## src/rtl/alu_sequencer_pkg.sv

```systemverilog
// Shared widths, instruction field positions and opcode/funct/ALU encodings
// for the ALU issue/writeback sequencer.
`ifndef ALU_SEQ_PRJ_DEFINITION
`define ALU_SEQ_PRJ_DEFINITION
`define DATA_WIDTH 32
`define ALU_OPRN_WIDTH 6
`define REG_ADDR_WIDTH 5
`endif

package alu_sequencer_pkg;

  localparam int DATA_W  = `DATA_WIDTH;
  localparam int OPRN_W  = `ALU_OPRN_WIDTH;
  localparam int ADDR_W  = `REG_ADDR_WIDTH;
  localparam int INSTR_W = 32;
  localparam int FIELD_W = 6;
  localparam int IMM_W   = 16;
  localparam int SHAMT_W = 5;

  localparam int OP_LSB    = 26;
  localparam int RS_LSB    = 21;
  localparam int RT_LSB    = 16;
  localparam int RD_LSB    = 11;
  localparam int FUNCT_LSB = 0;
  // shamt position relative to the 16-bit immediate field
  localparam int SHAMT_LSB = 6;

  localparam logic [FIELD_W-1:0] OP_RTYPE = 6'h00;
  localparam logic [FIELD_W-1:0] OP_ADDI  = 6'h08;
  localparam logic [FIELD_W-1:0] OP_MULI  = 6'h1d;
  localparam logic [FIELD_W-1:0] OP_ANDI  = 6'h0c;
  localparam logic [FIELD_W-1:0] OP_ORI   = 6'h0d;
  localparam logic [FIELD_W-1:0] OP_SLTI  = 6'h0a;

  localparam logic [FIELD_W-1:0] FN_ADD = 6'h20;
  localparam logic [FIELD_W-1:0] FN_SUB = 6'h22;
  localparam logic [FIELD_W-1:0] FN_MUL = 6'h2c;
  localparam logic [FIELD_W-1:0] FN_AND = 6'h24;
  localparam logic [FIELD_W-1:0] FN_OR  = 6'h25;
  localparam logic [FIELD_W-1:0] FN_NOR = 6'h27;
  localparam logic [FIELD_W-1:0] FN_SLT = 6'h2a;
  localparam logic [FIELD_W-1:0] FN_SLL = 6'h01;
  localparam logic [FIELD_W-1:0] FN_SRL = 6'h02;

  localparam logic [OPRN_W-1:0] ALU_NOP = 6'h00;
  localparam logic [OPRN_W-1:0] ALU_ADD = 6'h01;
  localparam logic [OPRN_W-1:0] ALU_SUB = 6'h02;
  localparam logic [OPRN_W-1:0] ALU_MUL = 6'h03;
  localparam logic [OPRN_W-1:0] ALU_AND = 6'h04;
  localparam logic [OPRN_W-1:0] ALU_OR  = 6'h05;
  localparam logic [OPRN_W-1:0] ALU_NOR = 6'h06;
  localparam logic [OPRN_W-1:0] ALU_SLT = 6'h07;
  localparam logic [OPRN_W-1:0] ALU_SLL = 6'h08;
  localparam logic [OPRN_W-1:0] ALU_SRL = 6'h09;

  typedef enum logic [1:0] {OP2_RT, OP2_SHAMT, OP2_SEXT, OP2_ZEXT} op2_sel_e;
  typedef enum logic [1:0] {S_IDLE, S_READ, S_EXEC, S_WB} state_e;

  typedef struct packed {
    logic [OPRN_W-1:0] oprn;
    op2_sel_e          op2_sel;
    logic              shift;
    logic [ADDR_W-1:0] dest;
    logic [ADDR_W-1:0] rs;
    logic [ADDR_W-1:0] rt;
    logic [IMM_W-1:0]  imm;
  } decode_t;

endpackage

```

## src/rtl/alu_sequencer_decode.sv

```systemverilog
// Combinational instruction decoder: validity, ALU operation, operand-2
// source, shift flag, destination and the raw register/immediate fields.
module alu_instr_decode
  import alu_sequencer_pkg::*;
(
  input  logic [INSTR_W-1:0] instr,
  output logic               valid,
  output decode_t            dec
);

  logic [FIELD_W-1:0] op;
  logic [FIELD_W-1:0] funct;

  assign op    = instr[OP_LSB +: FIELD_W];
  assign funct = instr[FUNCT_LSB +: FIELD_W];

  always_comb begin
    valid       = 1'b1;
    dec         = '0;
    dec.op2_sel = OP2_RT;
    dec.rs      = instr[RS_LSB +: ADDR_W];
    dec.rt      = instr[RT_LSB +: ADDR_W];
    dec.imm     = instr[IMM_W-1:0];
    dec.dest    = instr[RD_LSB +: ADDR_W];
    case (op)
      OP_RTYPE: begin
        case (funct)
          FN_ADD: dec.oprn = ALU_ADD;
          FN_SUB: dec.oprn = ALU_SUB;
          FN_MUL: dec.oprn = ALU_MUL;
          FN_AND: dec.oprn = ALU_AND;
          FN_OR:  dec.oprn = ALU_OR;
          FN_NOR: dec.oprn = ALU_NOR;
          FN_SLT: dec.oprn = ALU_SLT;
          FN_SLL: begin
            dec.oprn    = ALU_SLL;
            dec.shift   = 1'b1;
            dec.op2_sel = OP2_SHAMT;
          end
          FN_SRL: begin
            dec.oprn    = ALU_SRL;
            dec.shift   = 1'b1;
            dec.op2_sel = OP2_SHAMT;
          end
          default: valid = 1'b0;
        endcase
      end
      OP_ADDI: begin dec.oprn = ALU_ADD; dec.op2_sel = OP2_SEXT; dec.dest = dec.rt; end
      OP_MULI: begin dec.oprn = ALU_MUL; dec.op2_sel = OP2_SEXT; dec.dest = dec.rt; end
      OP_ANDI: begin dec.oprn = ALU_AND; dec.op2_sel = OP2_ZEXT; dec.dest = dec.rt; end
      OP_ORI:  begin dec.oprn = ALU_OR;  dec.op2_sel = OP2_ZEXT; dec.dest = dec.rt; end
      OP_SLTI: begin dec.oprn = ALU_SLT; dec.op2_sel = OP2_SEXT; dec.dest = dec.rt; end
      default: valid = 1'b0;
    endcase
  end

endmodule

```

## src/rtl/alu_sequencer.sv

```systemverilog
// Issue/writeback sequencer in front of the combinational ALU.
// state  | meaning
// IDLE   | waiting for START; rejects unsupported instructions with ERR
// READ   | register-file read of rs/rt
// EXEC   | registered operands and opcode presented to the ALU
// WB     | result written back (unless rd/rt is r0), DONE high
module alu_sequencer
  import alu_sequencer_pkg::*;
#(
  parameter int DATA_WIDTH = DATA_W
) (
  input  logic                  CLK,
  input  logic                  RST,
  input  logic                  START,
  input  logic [INSTR_W-1:0]    INSTR,
  output logic                  BUSY,
  output logic                  DONE,
  output logic                  ERR,
  output logic [DATA_WIDTH-1:0] RESULT,
  output logic                  ZERO_FLAG,
  output logic                  RF_READ,
  output logic [ADDR_W-1:0]     RF_ADDR_R1,
  output logic [ADDR_W-1:0]     RF_ADDR_R2,
  input  logic [DATA_WIDTH-1:0] RF_DATA_R1,
  input  logic [DATA_WIDTH-1:0] RF_DATA_R2,
  output logic                  RF_WRITE,
  output logic [ADDR_W-1:0]     RF_ADDR_W,
  output logic [DATA_WIDTH-1:0] RF_DATA_W,
  output logic [DATA_WIDTH-1:0] ALU_OP1,
  output logic [DATA_WIDTH-1:0] ALU_OP2,
  output logic [OPRN_W-1:0]     ALU_OPRN,
  input  logic [DATA_WIDTH-1:0] ALU_OUT,
  input  logic                  ALU_ZERO
);

  state_e                state_q, state_d;
  decode_t               dec_in, dec_q, dec_d;
  logic                  dec_valid;
  logic                  accept;
  logic [DATA_WIDTH-1:0] op1_q, op1_d, op2_q, op2_d, result_q, result_d;
  logic [DATA_WIDTH-1:0] op2_mux;
  logic                  zero_q, zero_d, err_q, err_d;

  alu_instr_decode u_decode (
    .instr (INSTR),
    .valid (dec_valid),
    .dec   (dec_in)
  );

  assign accept = (state_q == S_IDLE) && START && dec_valid;

  always_ff @(posedge CLK or posedge RST) begin
    if (RST) state_q <= S_IDLE;
    else     state_q <= state_d;
  end

  always_comb begin
    state_d = state_q;
    case (state_q)
      S_IDLE:  if (accept) state_d = S_READ;
      S_READ:  state_d = S_EXEC;
      S_EXEC:  state_d = S_WB;
      S_WB:    state_d = S_IDLE;
      default: state_d = S_IDLE;
    endcase
  end

  always_comb begin
    case (dec_q.op2_sel)
      OP2_RT:    op2_mux = RF_DATA_R2;
      OP2_SHAMT: op2_mux = DATA_WIDTH'(dec_q.imm[SHAMT_LSB +: SHAMT_W]);
      OP2_SEXT:  op2_mux = $unsigned(DATA_WIDTH'($signed(dec_q.imm)));
      OP2_ZEXT:  op2_mux = DATA_WIDTH'(dec_q.imm);
      default:   op2_mux = RF_DATA_R2;
    endcase
  end

  always_comb begin
    dec_d    = dec_q;
    op1_d    = op1_q;
    op2_d    = op2_q;
    result_d = result_q;
    zero_d   = zero_q;
    err_d    = (state_q == S_IDLE) && START && !dec_valid;
    if (accept) dec_d = dec_in;
    // shifts operate on rt, so operand 1 comes from the second read port
    if (state_q == S_READ) begin
      op1_d = dec_q.shift ? RF_DATA_R2 : RF_DATA_R1;
      op2_d = op2_mux;
    end
    if (state_q == S_EXEC) begin
      result_d = ALU_OUT;
      zero_d   = ALU_ZERO;
    end
  end

  always_ff @(posedge CLK or posedge RST) begin
    if (RST) begin
      dec_q    <= '0;
      op1_q    <= '0;
      op2_q    <= '0;
      result_q <= '0;
      zero_q   <= 1'b0;
      err_q    <= 1'b0;
    end else begin
      dec_q    <= dec_d;
      op1_q    <= op1_d;
      op2_q    <= op2_d;
      result_q <= result_d;
      zero_q   <= zero_d;
      err_q    <= err_d;
    end
  end

  always_comb begin
    BUSY       = (state_q != S_IDLE);
    DONE       = (state_q == S_WB);
    ERR        = err_q;
    RF_READ    = (state_q == S_READ);
    RF_ADDR_R1 = dec_q.rs;
    RF_ADDR_R2 = dec_q.rt;
    RF_WRITE   = (state_q == S_WB) && (dec_q.dest != '0);
    RF_ADDR_W  = dec_q.dest;
    RF_DATA_W  = result_q;
    RESULT     = result_q;
    ZERO_FLAG  = zero_q;
    ALU_OP1    = op1_q;
    ALU_OP2    = op2_q;
    ALU_OPRN   = ((state_q == S_EXEC) || (state_q == S_WB)) ? dec_q.oprn : ALU_NOP;
  end

endmodule

```

## config.mk

```make
export PLATFORM = asap7
export DESIGN_NAME = alu_sequencer
export DESIGN_NICKNAME = d
export VERILOG_FILES = /design/src/rtl/alu_sequencer_pkg.sv /design/src/rtl/alu_sequencer_decode.sv /design/src/rtl/alu_sequencer.sv
export SDC_FILE = /design/constraint.sdc
export NUM_CORES = 1
export LEC_CHECK = 0
export ABC_CLOCK_PERIOD_IN_PS = 470
export BUFFER_PORTS_ARGS = -buffer_cell BUFx3_ASAP7_75t_R
export CORE_UTILIZATION = 40
export CORNER = TC
export DETAILED_ROUTE_END_ITERATION = 12
export HOLD_SLACK_MARGIN = 6.0
export PLACE_DENSITY = 0.73
export SYNTH_ARGS = -nofsm -noshare
export SYNTH_HDL_FRONTEND = slang
export SYNTH_SLANG_ARGS = --single-unit
```

## constraint.sdc

```tcl
# times in ps, capacitances in fF
create_clock -name CLK -period 470 [get_ports CLK]
set_clock_uncertainty 10 [all_clocks]
set_input_delay 23.5 -clock CLK [delete_from_list [all_inputs] [get_ports CLK]]
set_output_delay 23.5 -clock CLK [all_outputs]
set_load 1 [all_outputs]
```

# Word level (Yosys, flattened, before mapping)

Cells that the tools add are included.

Flip-flop bits (word level): 140
Input bits: 132
Output and inout port bits: 155
Logic and storage cells: 60

Equality and inequality tests: 21
Muxes and demuxes: 12
Reduce and logical (&&, ||, !) cells: 14

Operators by type and width:

| operator                                                              | number |
|---|---|
| 32-bit one-hot mux with 4 select lines                                | 1 |
| 6-bit equality test, second input constant                            | 7 |
| 4-bit one-hot mux with 9 select lines                                 | 1 |
| 6-bit one-hot mux with 6 select lines                                 | 1 |
| 32-bit two-way mux                                                    | 1 |
| 6-bit by 4-bit equality test with 1-bit output, second input constant | 4 |
| 9-bit OR reduction                                                    | 1 |
| 2-bit equality test, second input constant                            | 4 |
| 2-bit one-hot mux with 4 select lines                                 | 1 |
| 6-bit by 1-bit equality test with 1-bit output, second input constant | 1 |
| 6-bit by 2-bit equality test with 1-bit output, second input constant | 1 |
| 6-bit by 5-bit equality test with 1-bit output, second input constant | 1 |
| 6-bit logical NOT                                                     | 1 |
| 6-bit two-way mux                                                     | 1 |
| 5-bit two-way mux                                                     | 1 |
| 5-bit nonzero test                                                    | 1 |
| 5-bit OR reduction                                                    | 1 |
| 2-bit by 1-bit equality test with 1-bit output, second input constant | 2 |
| 1-bit logical AND                                                     | 4 |
| 2-bit logical NOT                                                     | 2 |
| 2-bit two-way mux                                                     | 2 |
| 1-bit two-way mux                                                     | 2 |
| 2-bit inequality test, second input constant                          | 1 |
| 1-bit one-hot mux with 2 select lines                                 | 1 |
| 4 further kinds                                                       | 4 |

# Longest topological paths before layout

Gate-level depths: netlist of the first run.

Depth after elaboration: 7
Gate-level depth with buffers: 9
Depth with buffers taken out: 6

# By module

From an unflattened synthesis of the first run, not the netlist that was laid out.

Cells, all modules: 857
Area total of the unflattened synthesis: 112.339 um2

Modules (own cells, without submodules):

| module           | times used | cells each | area each (um2) | seq. area each (um2) |
|---|---|---|---|---|
| alu_sequencer    | 1          | 764        | 104.378         | 53.071 |
| alu_instr_decode | 1          | 93         | 7.961           | 0.000 |

# Worst setup path before layout of the first run

Ideal clock, no wire load.

Kind: input to register
From: in INSTR[3]
To: reg dec_q[2] (netlist name)
Library setup time: 18.8 ps
Arrival: 240.0 ps
Required time: 441.2 ps
Slack: 201.2 ps
Stages on the path: 8
Path buffers: 2
Path through: BUFx6f -> INVx3 -> OA211x2 -> OR5x1 -> AO21x2 -> NAND2x2 -> BUFx6f -> OA21x2

Longest elaborated chain between the ends: 5
Elaborated cells between the ends (all ways): 13
Those cells by class: eq/ne (9); mux (2); reduce/logical (2)

Ends and longest elaborated chain:

| element                                           | RTL line                   | RTL |
|---|---|---|
| from (decl)                                       | alu_sequencer.sv:15        | `input logic [INSTR_W-1:0] INSTR,` |
| 6-bit equality test, or another cell as far along | alu_sequencer_decode.sv:27 | `case (funct)` |
| 9-bit OR reduction (no source line) *             | -                          |  |
| 1-bit two-way mux *                               | alu_sequencer_decode.sv:27 |  |
| 1-bit one-hot mux with 2 select lines *           | alu_sequencer_decode.sv:25 | `case (op)` |
| 1-bit logical AND *                               | alu_sequencer.sv:50        | `assign accept = (state_q == S_IDLE) && START && dec_valid;` |
| to (signal assigned)                              | alu_sequencer.sv:99        | `dec_q <= '0;` |
| to (signal assigned)                              | alu_sequencer.sv:106       | `dec_q <= dec_d;` |
| to (decl)                                         | alu_sequencer.sv:37        | `decode_t dec_in, dec_q, dec_d;` |

Every way passes the cells marked *; elsewhere a longest branch is shown, timed or not.
A chain may end at the register's enable or synchronous reset.

# Worst setup path after layout of the first run

From: reg state_q[0]
To: out RF_READ

Longest elaborated chain between the ends: 1

Ends and longest elaborated chain:

| element                                        | RTL line             | RTL |
|---|---|---|
| from (decl)                                    | alu_sequencer.sv:36  | `state_e state_q, state_d;` |
| from (signal assigned)                         | alu_sequencer.sv:54  | `else state_q <= state_d;` |
| 2-bit by 1-bit equality test with 1-bit output | alu_sequencer.sv:119 | `RF_READ = (state_q == S_READ);` |
| to (decl)                                      | alu_sequencer.sv:21  | `output logic RF_READ,` |

Every way passes these cells.

==> results.toml, run 1 <==
[run_status]
status = "finished, final reports clean"

[clock_tree]
clkLatencyLatePin_ps = 83
cts_sinks = 137
cts_resized = 0
clockBufferDepth = 2
clk_pin_slew_worst_paths_ps = 15
cts_root_buf = "BUFx4"
cts_tree = "done"
cts_max_level = 4
cts-buffers-inserted = 17

[detailed_routing]
routed_wl_mm = 3.28
wl_per_cell_um = 1.86
drt-m2-wl_mm = 1.07
drc = 0
wl_m4_um = 391
first_pass_iters = 4
wl_m3_mm = 1.63
drtIter0Drc = 227
ant_nets = 0
viasPerCell = 6.14
num_vias = 10900

[worst_setup_path]
setup.worst_path.start = "state_q[0]"
worstReg2RegStart = "state_q[0]"
rr_endpoint = "ALU_OP1[6]"
max_stage_delay_ps = 83
cpLargestDelayFamily = "buffers and inverters"
path_buf_inv = 3
critPathLaunchType = "flip-flop"
slowest_stage = "INVx2"
crit_path_max_fanout = 59
end_kind = "output pin"
worstPathCellList = "INVx1, NAND2x1, INVx2, BUFx3"
crit_type = "reg2out"
arrival_ps = 329
cp_data_required_time_ps = 437
r2r_cells = 7
worst-r2r-setup-slack_ps = 113

[cells_and_area]
final_nets = 1769
layout_common_cells = "BUFx2 (472), BUFx3 (293), INVx1 (180), DFFASRHQNx1 (137), TIEHIx1 (137)"
final_layout_size_suffix_gt1_share_pct = 57.4
area_delta_synth_final_pct = 61.5
antenna_cells = 0
final_common_cell = "BUFx2"

[hold_path]
worstHoldStart = "INSTR[28]"
hold_class = "in2reg"
holdPathEnd = "dec_q[32]"
hold_depth = 5

[power]
power.switching_mw = 0.795
combPwrFrac_pct = 55.5
power_density_nw_per_um2 = 13400
p_seq_share_pct = 30.3
swShare_pct = 34.0
p_int_mw = 1.55
p_leak_nw = 139
max-vdd-ir-drop_v = 0.00720
pwr-share-clk_pct = 14.2

[die]
core_um2 = 266
dieWidth_um = 18.4
ios = 287
start_util_pct = 40.7
die_h_um = 18.4
num_rows = 60
dieArea_um2 = 340

[yosys]
async_flop_share_pct = 100
ys.flop_type = "DFFASRHQNx1"
synthDistinctLibCells = 31
syn_inst = 814
synth-seq-cells = 137
syn_avg_cell_area_um2 = 0.133
syn_area_um2 = 108
ys_seq_area_share_pct = 48.0
yosysWarningCount = 1

[sta]
fmax_mhz = 2760
max_slew_margin_pct = 38.2
hold_viol = 0
drv_slew = 0
hold_ws_ps = 9.64
rsz0062_at_grt = "no"
fin_setup_tns_ps = 0
report.final.setup_viol = 0
period_needed_ps = 362
tightest_slew_ps = 198
finalCritPeriodShare_pct = 77.0

[global_routing]
grt_pass1_vias = 9261
grt_pass1_wl_mm = 4.54
grt_max_degree = 60
groute.usage.overall_pct = 10.2
overflow = 0

[placement]
io_buffers = 284
dp_hpwl_mm = 1.97
routabilityCongestion = 0.546

[run]
maxCapViolCount = 0
stage by stage:
step | util [%] | setup slack, ps | std cells | total power, mW | area [um^2]
after floorplan | - | 66.5 | 951 | 1.44 | 114
after global placement | 50.9 | 141 | 1267 | 1.75 | 135
after detailed placement | 50.9 | 138 | 1267 | 1.76 | 135
after CTS | 60.0 | 110 | 1560 | 2.24 | 160
after global routing | 65.7 | 91.9 | 1769 | 2.42 | 175
final | 65.7 | 108 | 1769 | 2.34 | 175
registers in the layout (all words and copies together), names as in the netlist:
name        flops
dec_q          22
ZERO_FLAG       1
ALU_OP2        32
RF_ADDR_R2      5
ERR             1
ALU_OP1        32
state_q         2
RF_ADDR_W       5
RESULT         32
RF_ADDR_R1      5
final cells by class:
type                            count  area, um^2
Clock inverter                     11        1.28
Tap cell                          120        3.50
Inverter                          185        8.21
Clock buffer                       20        3.85
Tie cell                          139        6.08
Sequential cell                   137        51.9
Multi-Input combinational cell    391        39.7
Timing Repair Buffer              766        60.3
Fill cell                        1266        91.1
worst max path at each step:
| stage | endpoint | slack (ps) | depth (start not counted) |
|---|---|---|---|
| after floorplan | ALU_OP1[0] | 67 | 1 |
| after global placement | dec_q[34] | 141 | 7 |
| after detailed placement | dec_q[34] | 138 | 7 |
| after CTS | RF_READ | 110 | 4 |
| after global routing | RF_READ | 92 | 4 |
| final | RF_READ | 108 | 4 |
repair_timing:
action | CTS | global route
endpoints found under the hold margin | 205 | 101
hold buffers | 262 | 209
setup buffers | 0 | 0
synthesized netlist by cell type, types with 2 or more instances:
cell / number / share of area [%]
AND2x2: 3 / 0.24
AND4x1: 12 / 1.1
AND3x1: 6 / 0.49
DFFASRHQNx1: 137 / 48
AO21x1: 85 / 6.9
OA21x2: 89 / 8.4
AOI21x1: 44 / 4.7
OR3x1: 10 / 0.81
NAND2x1: 55 / 4.4
BUFx2: 89 / 6.0
INVx2: 2 / 0.11
INVx1: 182 / 7.4
AO221x1: 10 / 1.3
BUFx6f: 5 / 0.67
XNOR2x2: 3 / 0.44
BUFx12f: 4 / 0.97
NOR2x1: 11 / 0.89
OA211x2: 47 / 5.1
OR4x1: 6 / 0.57
AND5x1: 3 / 0.32
cell families after synthesis:
kind of cell	synth area share [%]
AOI/OAI and AO/OA	26.9
buffers and inverters	15.3
and+or+nand+nor	9.28
DFF	48.0
xor gates and xnor gates	0.445
other	0.0808
worst reg2reg max path, stage delays in order (launching register included):
cell         delay [ps]
DFFASRHQNx1          59
INVx1                21
NAND2x1              24
INVx2                71
OA211x2              92
BUFx2                23
AOI21x1              12
BUFx2                26
power groups by stage:
stage / clock, mW / sequential (mW) / combinational, mW
3_5_place_dp: 0 / 0.716 / 1.05
4_1_cts: 0.335 / 0.708 / 1.20
6_report: 0.333 / 0.709 / 1.30
3_3_place_gp: 0 / 0.713 / 1.04
5_1_grt: 0.346 / 0.719 / 1.36
2_1_floorplan: 0 / 0.701 / 0.735
routing by layer:
metal  share of wire (%)  global-route usage [%]
M4                    12                    3.27
M2                    32                    22.7
M3                    50                    20.0
M7                     0                       0
M6                     0                       0
M5                   6.0                    4.55
Power figures use the tool's default switching activity.
==> inputs of run 2 (changes only) <==
ABC_CLOCK_PERIOD_IN_PS = 308   (was 470)
PLACE_DENSITY = 0.76   (was 0.73)
clock period = 308 ps   (was 470 ps; I/O delays follow)
==> run 2 against run 1 <==
  * Largest power group unchanged
  * Register-to-register slack worse by 130 ps
  * Highest routed layer unchanged
  * Critical path depth up 5
  * The flow now finishes with violations (negative setup slack)
  * Worst setup slack worse by 130 ps
  * Clock power up 56%
  * Worst hold slack better by 0.50 ps
  * Design area up 1.8%
  * Sequential cell count unchanged
  * Cell count up 1.6%
==> results.toml, run 2 (synthesized netlist as in run 1, its figures left out) <==
[run_status]
status = "finished, violations left"
violations = "negative setup slack"

[worst_setup_path]
crit_path_max_fanout = 64
cpLargestDelayFamily = "buffers and inverters"
worstReg2RegStart = "state_q[0]"
critPathLaunchType = "flip-flop"
max_stage_delay_ps = 65
worstPathCellList = "BUFx3, INVx2, NAND2x2, INVx2, BUFx16f, OA211x2, BUFx2, AOI21x1, BUFx2"
arrival_ps = 382
setup.worst_path.start = "state_q[0]"
end_kind = "flip-flop"
crit_type = "reg2reg"
slowest_stage = "OA211x2"
path_buf_inv = 6
cp_data_required_time_ps = 362

[global_routing]
grt_pass1_vias = 9472
grt_max_degree = 65
groute.usage.overall_pct = 10.6
overflow = 0
grt_pass1_wl_mm = 4.73

[sta]
tightest_slew_ps = 130
report.final.setup_viol = 11
finalCritPeriodShare_pct = 106
fin_ws_ps = -19.5
max_slew_margin_pct = 59.5
period_needed_ps = 328
hold_viol = 0
fmax_mhz = 3050
drv_slew = 0

[die]
dieArea_um2 = 340
start_util_pct = 40.7
die_h_um = 18.4
core_um2 = 266
dieWidth_um = 18.4
num_rows = 60
ios = 287

[cells_and_area]
final_common_cell = "BUFx2"
area_delta_synth_final_pct = 64.5
final_nets = 1798
final_util_pct = 66.9
layout_common_cells = "BUFx2 (482), BUFx3 (304), INVx1 (179), DFFASRHQNx1 (137), TIEHIx1 (137)"
fillCellCount = 1200
antenna_cells = 0
final_layout_size_suffix_gt1_share_pct = 58.3

[placement]
dp_hpwl_mm = 2.04
io_buffers = 284
routabilityCongestion = 0.538
place_ws_ps = 23.7

[hold_path]
worstHoldStart = "INSTR[22]"
hold_class = "in2reg"

[clock_tree]
clk_pin_slew_worst_paths_ps = 17
cts_max_level = 4
cts_tree = "done"
cts-buffers-inserted = 17
cts_root_buf = "BUFx4"
clockBufferDepth = 2
clkLatencyLatePin_ps = 84
cts_sinks = 137

[detailed_routing]
wl_m4_um = 399
ant_nets = 0
routed_wl_mm = 3.45
drtIter0Drc = 214
num_vias = 11100
drc = 0
wl_m3_mm = 1.79
wl_per_cell_um = 1.92
first_pass_iters = 4
drt-m2-wl_mm = 1.09
viasPerCell = 6.19

[power]
power.switching_mw = 1.24
max-vdd-ir-drop_v = 0.0123
p_leak_nw = 144
combPwrFrac_pct = 56.1
p_seq_share_pct = 29.6
swShare_pct = 34.0
p_int_mw = 2.40
pwr-share-clk_pct = 14.3
power_density_nw_per_um2 = 20400

[run]
maxCapViolCount = 0
## run 2: changes by cell type in the layout (fill, tap and decap cells not counted)
cell | before | now
BUFx8 | 0 | 2
BUFx6f | 2 | 6
BUFx2 | 472 | 482
BUFx16f | 0 | 1
NAND2x1 | 55 | 54
NAND2x2 | 1 | 2
INVx4 | 4 | 6
BUFx3 | 293 | 304
BUFx10 | 18 | 19
INVx3 | 3 | 2
INVx6 | 3 | 2
INVx1 | 180 | 179
INVx2 | 3 | 4
## run 2: worst paths after layout
check                           endpoint  slack, ps  cells after the start
max                           ALU_OP1[6]        -20                      9
min                        RF_ADDR_R1[1]         10                      6
max reg2reg                   ALU_OP1[6]        -20                      9
min reg2reg                  ALU_OP1[13]         47                      1
max in group asynchronous     ALU_OP2[5]        201                      7
min in group asynchronous       dec_q[4]         22                      7
## run 2: power by group through the flow
stage / combinational [mW] / clock, mW / sequential [mW]
floorplan: 1.12 / 0 / 1.07
global placement: 1.61 / 0 / 1.08
detailed placement: 1.62 / 0 / 1.08
CTS: 1.86 / 0.521 / 1.07
global route: 2.13 / 0.537 / 1.09
finish: 2.04 / 0.518 / 1.08
## run 2: routing by layer
| layer | vias up | part of all wire (%) | track usage, % |
|---|---|---|---|
| M1 | 4147 | - | - |
| M2 | 5840 | 31 | 23.8 |
| M3 | 952 | 52 | 21.2 |
| M4 | 198 | 12 | 3.18 |
| M5 | 0 | 4.9 | 4.11 |
| M6 | 0 | 0 | 0 |
| M7 | - | 0 | 0 |
## run 2: repair_timing
action,CTS,global route
endpoints found under the setup margin,1,7
hold endpoints to repair,183,107
hold buffers,263,221
pin swaps,0,3
setup buffers,1,4
## run 2: worst register-to-register path, stage delays in order (launching register included)
cell and delay [ps]:
DFFASRHQNx1 62, BUFx3 23, INVx2 10, NAND2x2 17
INVx2 13, BUFx16f 25, OA211x2 93, BUFx2 22
AOI21x1 12, BUFx2 21
## run 2: final cells by class
cell class | count | area (um^2) | share of cell area, %
inverters | 185 | 8.22 | 4.62
repair buffers | 795 | 63.3 | 35.6
multi-input cells | 391 | 39.7 | 22.3
clock buffers | 20 | 3.95 | 2.22
clock inverters | 11 | 1.27 | 0.713
tie cells | 139 | 6.08 | 3.42
well taps | 120 | 3.50 | 1.97
flip-flops and latches | 137 | 51.9 | 29.2
## run 2: stage by stage
step	hold WS [ps]	power, mW	setup TNS (ps)	cells	instance area [um^2]
2_1_floorplan	16.1	2.19	0	951	114
3_3_place_gp	31.2	2.69	0	1279	137
3_5_place_dp	31.3	2.70	0	1279	137
4_1_cts	-42.7	3.46	0	1574	161
5_1_grt	5.57	3.75	-133	1798	178
6_report	10.1	3.63	-121	1798	178
==> inputs of run 3 (changes only) <==
ABC_CLOCK_PERIOD_IN_PS = 320   (was 308)
PLACE_DENSITY = 0.73   (was 0.76)
RECOVER_POWER = 25   (was default)
TNS_END_PERCENT = 50   (was default)
clock period = 320 ps   (was 308 ps; I/O delays follow)
==> run 3 against run 2 <==
  * The flow now finishes without violations
  * Power decreased by 3.9%
  * Utilization rose by 0.56 points
  * Die area is the same
  * Sequential power decreased by 4%
  * Design area rose by 0.84%
  * Worst hold slack got worse by 1.5 ps
  * Critical path depth is 4 lower
  * Sequential share of layout area decreased by 0.24 points
  * Maximum frequency increased by 6.7%
  * Register-to-register slack gained 32 ps
==> results.toml, run 3 (synthesized netlist as in run 1, its figures left out) <==
[run_status]
status = "finished, final reports clean"

[worst_setup_path]
path_buf_inv = 3
cpLargestDelayFamily = "buffers and inverters"
end_kind = "flip-flop"
cp_data_required_time_ps = 378
crit_path_max_fanout = 37
worst-r2r-setup-slack_ps = 13
max_stage_delay_ps = 70
arrival_ps = 365
worstPathCellList = "BUFx3, NAND2x1, BUFx3, OA21x2, BUFx2"
slowest_stage = "DFFASRHQNx1"
crit_top_cell = "BUFx3"
critPathLaunchType = "flip-flop"
crit_type = "reg2reg"

[power]
power.switching_mw = 1.19
p_seq_share_pct = 29.7
pwr-share-clk_pct = 14.0
max-vdd-ir-drop_v = 0.0109
swShare_pct = 34.2
power_density_nw_per_um2 = 19500
combPwrFrac_pct = 56.3
p_int_mw = 2.30
p_leak_nw = 145

[sta]
finalCritPeriodShare_pct = 95.9
fin_setup_tns_ps = 0
fin_ws_ps = 13.0
fmax_mhz = 3260
period_needed_ps = 307
hold_viol = 0
hold_ws_ps = 8.60
max_slew_margin_pct = 25.6
rsz0062_at_grt = "no"
report.final.setup_viol = 0
tightest_slew_ps = 238
drv_slew = 0

[die]
dieWidth_um = 18.4
num_rows = 60
start_util_pct = 40.7
die_h_um = 18.4
dieArea_um2 = 340
ios = 287
core_um2 = 266

[detailed_routing]
drtIter0Drc = 244
wl_m3_mm = 1.77
wl_per_cell_um = 1.90
routed_wl_mm = 3.48
ant_nets = 0
drc = 0
drt-m2-wl_mm = 1.11
num_vias = 11300
first_pass_iters = 4
viasPerCell = 6.15
wl_m4_um = 411

[clock_tree]
postCtsSetupBuffers = 0
clockBufferDepth = 2
cts_root_buf = "BUFx4"
cts_sinks = 137
clkLatencyLatePin_ps = 86
clk_pin_slew_worst_paths_ps = 16
cts-buffers-inserted = 17
cts_max_level = 4
cts_tree = "done"

[placement]
dp_cells = 1282
place_ws_ps = 24.0
routabilityCongestion = 0.532
io_buffers = 284
dp_hpwl_mm = 2.06

[global_routing]
grt_max_degree = 61
groute.usage.overall_pct = 10.4
grt_pass1_wl_mm = 4.60
grt_pass1_vias = 9183
overflow = 0

[cells_and_area]
layout_common_cells = "BUFx2 (523), BUFx3 (299), INVx1 (180), DFFASRHQNx1 (137), TIEHIx1 (137)"
fillCellCount = 1194
final_cells = 1831
final_common_cell = "BUFx2"
area_delta_synth_final_pct = 65.9
final_layout_size_suffix_gt1_share_pct = 59.0
antenna_cells = 0
final_nets = 1831

[hold_path]
hold_class = "in2reg"

[run]
maxCapViolCount = 0
-- run 3: worst paths after layout --
kind / from / to / depth (start not counted)
min reg2reg: ALU_OP1[21] / ALU_OP1[21] / 1
min in group asynchronous: RST / RESULT[21] / 7
max: state_q[0] / RESULT[22] / 5
min: RF_DATA_R2[13] / ALU_OP2[13] / 6
max in group asynchronous: RST / ALU_OP2[30] / 7
max reg2reg: state_q[0] / RESULT[22] / 5
-- run 3: cell type report --
type | count | area [um^2] | share of cell area [%]
timing repair buffer | 828 | 65.2 | 36.3
inverter | 185 | 8.19 | 4.56
clock buffer | 19 | 3.78 | 2.10
multi-input combinational | 391 | 39.7 | 22.1
sequential | 137 | 51.9 | 28.9
tie | 139 | 6.08 | 3.39
clock inverter | 12 | 1.12 | 0.625
tap | 120 | 3.50 | 1.95
-- run 3: worst reg2reg max path, stage delays in order, from the launching register on --
cell and delay [ps]:
DFFASRHQNx1 70, BUFx3 50, NAND2x1 36, BUFx3 52, OA21x2 53, BUFx2 18
-- run 3: what timing repair did --
item | in CTS | in global routing
resized for setup | 1 | 2
pin swaps | 0 | 1
hold endpoints to repair | 188 | 117
hold buffers | 265 | 253
endpoints found under the setup margin | 1 | 7
-- run 3: per-layer routing --
| metal | part of all wire [%] | track usage, % | vias up |
|---|---|---|---|
| M7 | 0 | 0 | - |
| M6 | 0 | 0 | 0 |
| M5 | 5.1 | 3.90 | 0 |
| M4 | 12 | 3.43 | 184 |
| M3 | 51 | 20.6 | 917 |
| M2 | 32 | 23.3 | 5952 |
| M1 | - | - | 4213 |
-- run 3: power by group through the flow --
stage	sequential [mW]	combinational, mW	clock [mW]
4_1_cts	1.03	1.80	0.493
3_5_place_dp	1.04	1.57	0
3_3_place_gp	1.04	1.56	0
6_report	1.04	1.97	0.489
2_1_floorplan	1.03	1.08	0
5_1_grt	1.05	2.05	0.508
-- run 3: per-stage QoR --
step / util (%) / power (mW) / cell area [um^2]
6_report: 67.5 / 3.49 / 180
5_1_grt: 67.5 / 3.61 / 180
4_1_cts: 60.6 / 3.33 / 161
3_5_place_dp: 51.5 / 2.61 / 137
3_3_place_gp: 51.5 / 2.60 / 137
2_1_floorplan: - / 2.11 / 114
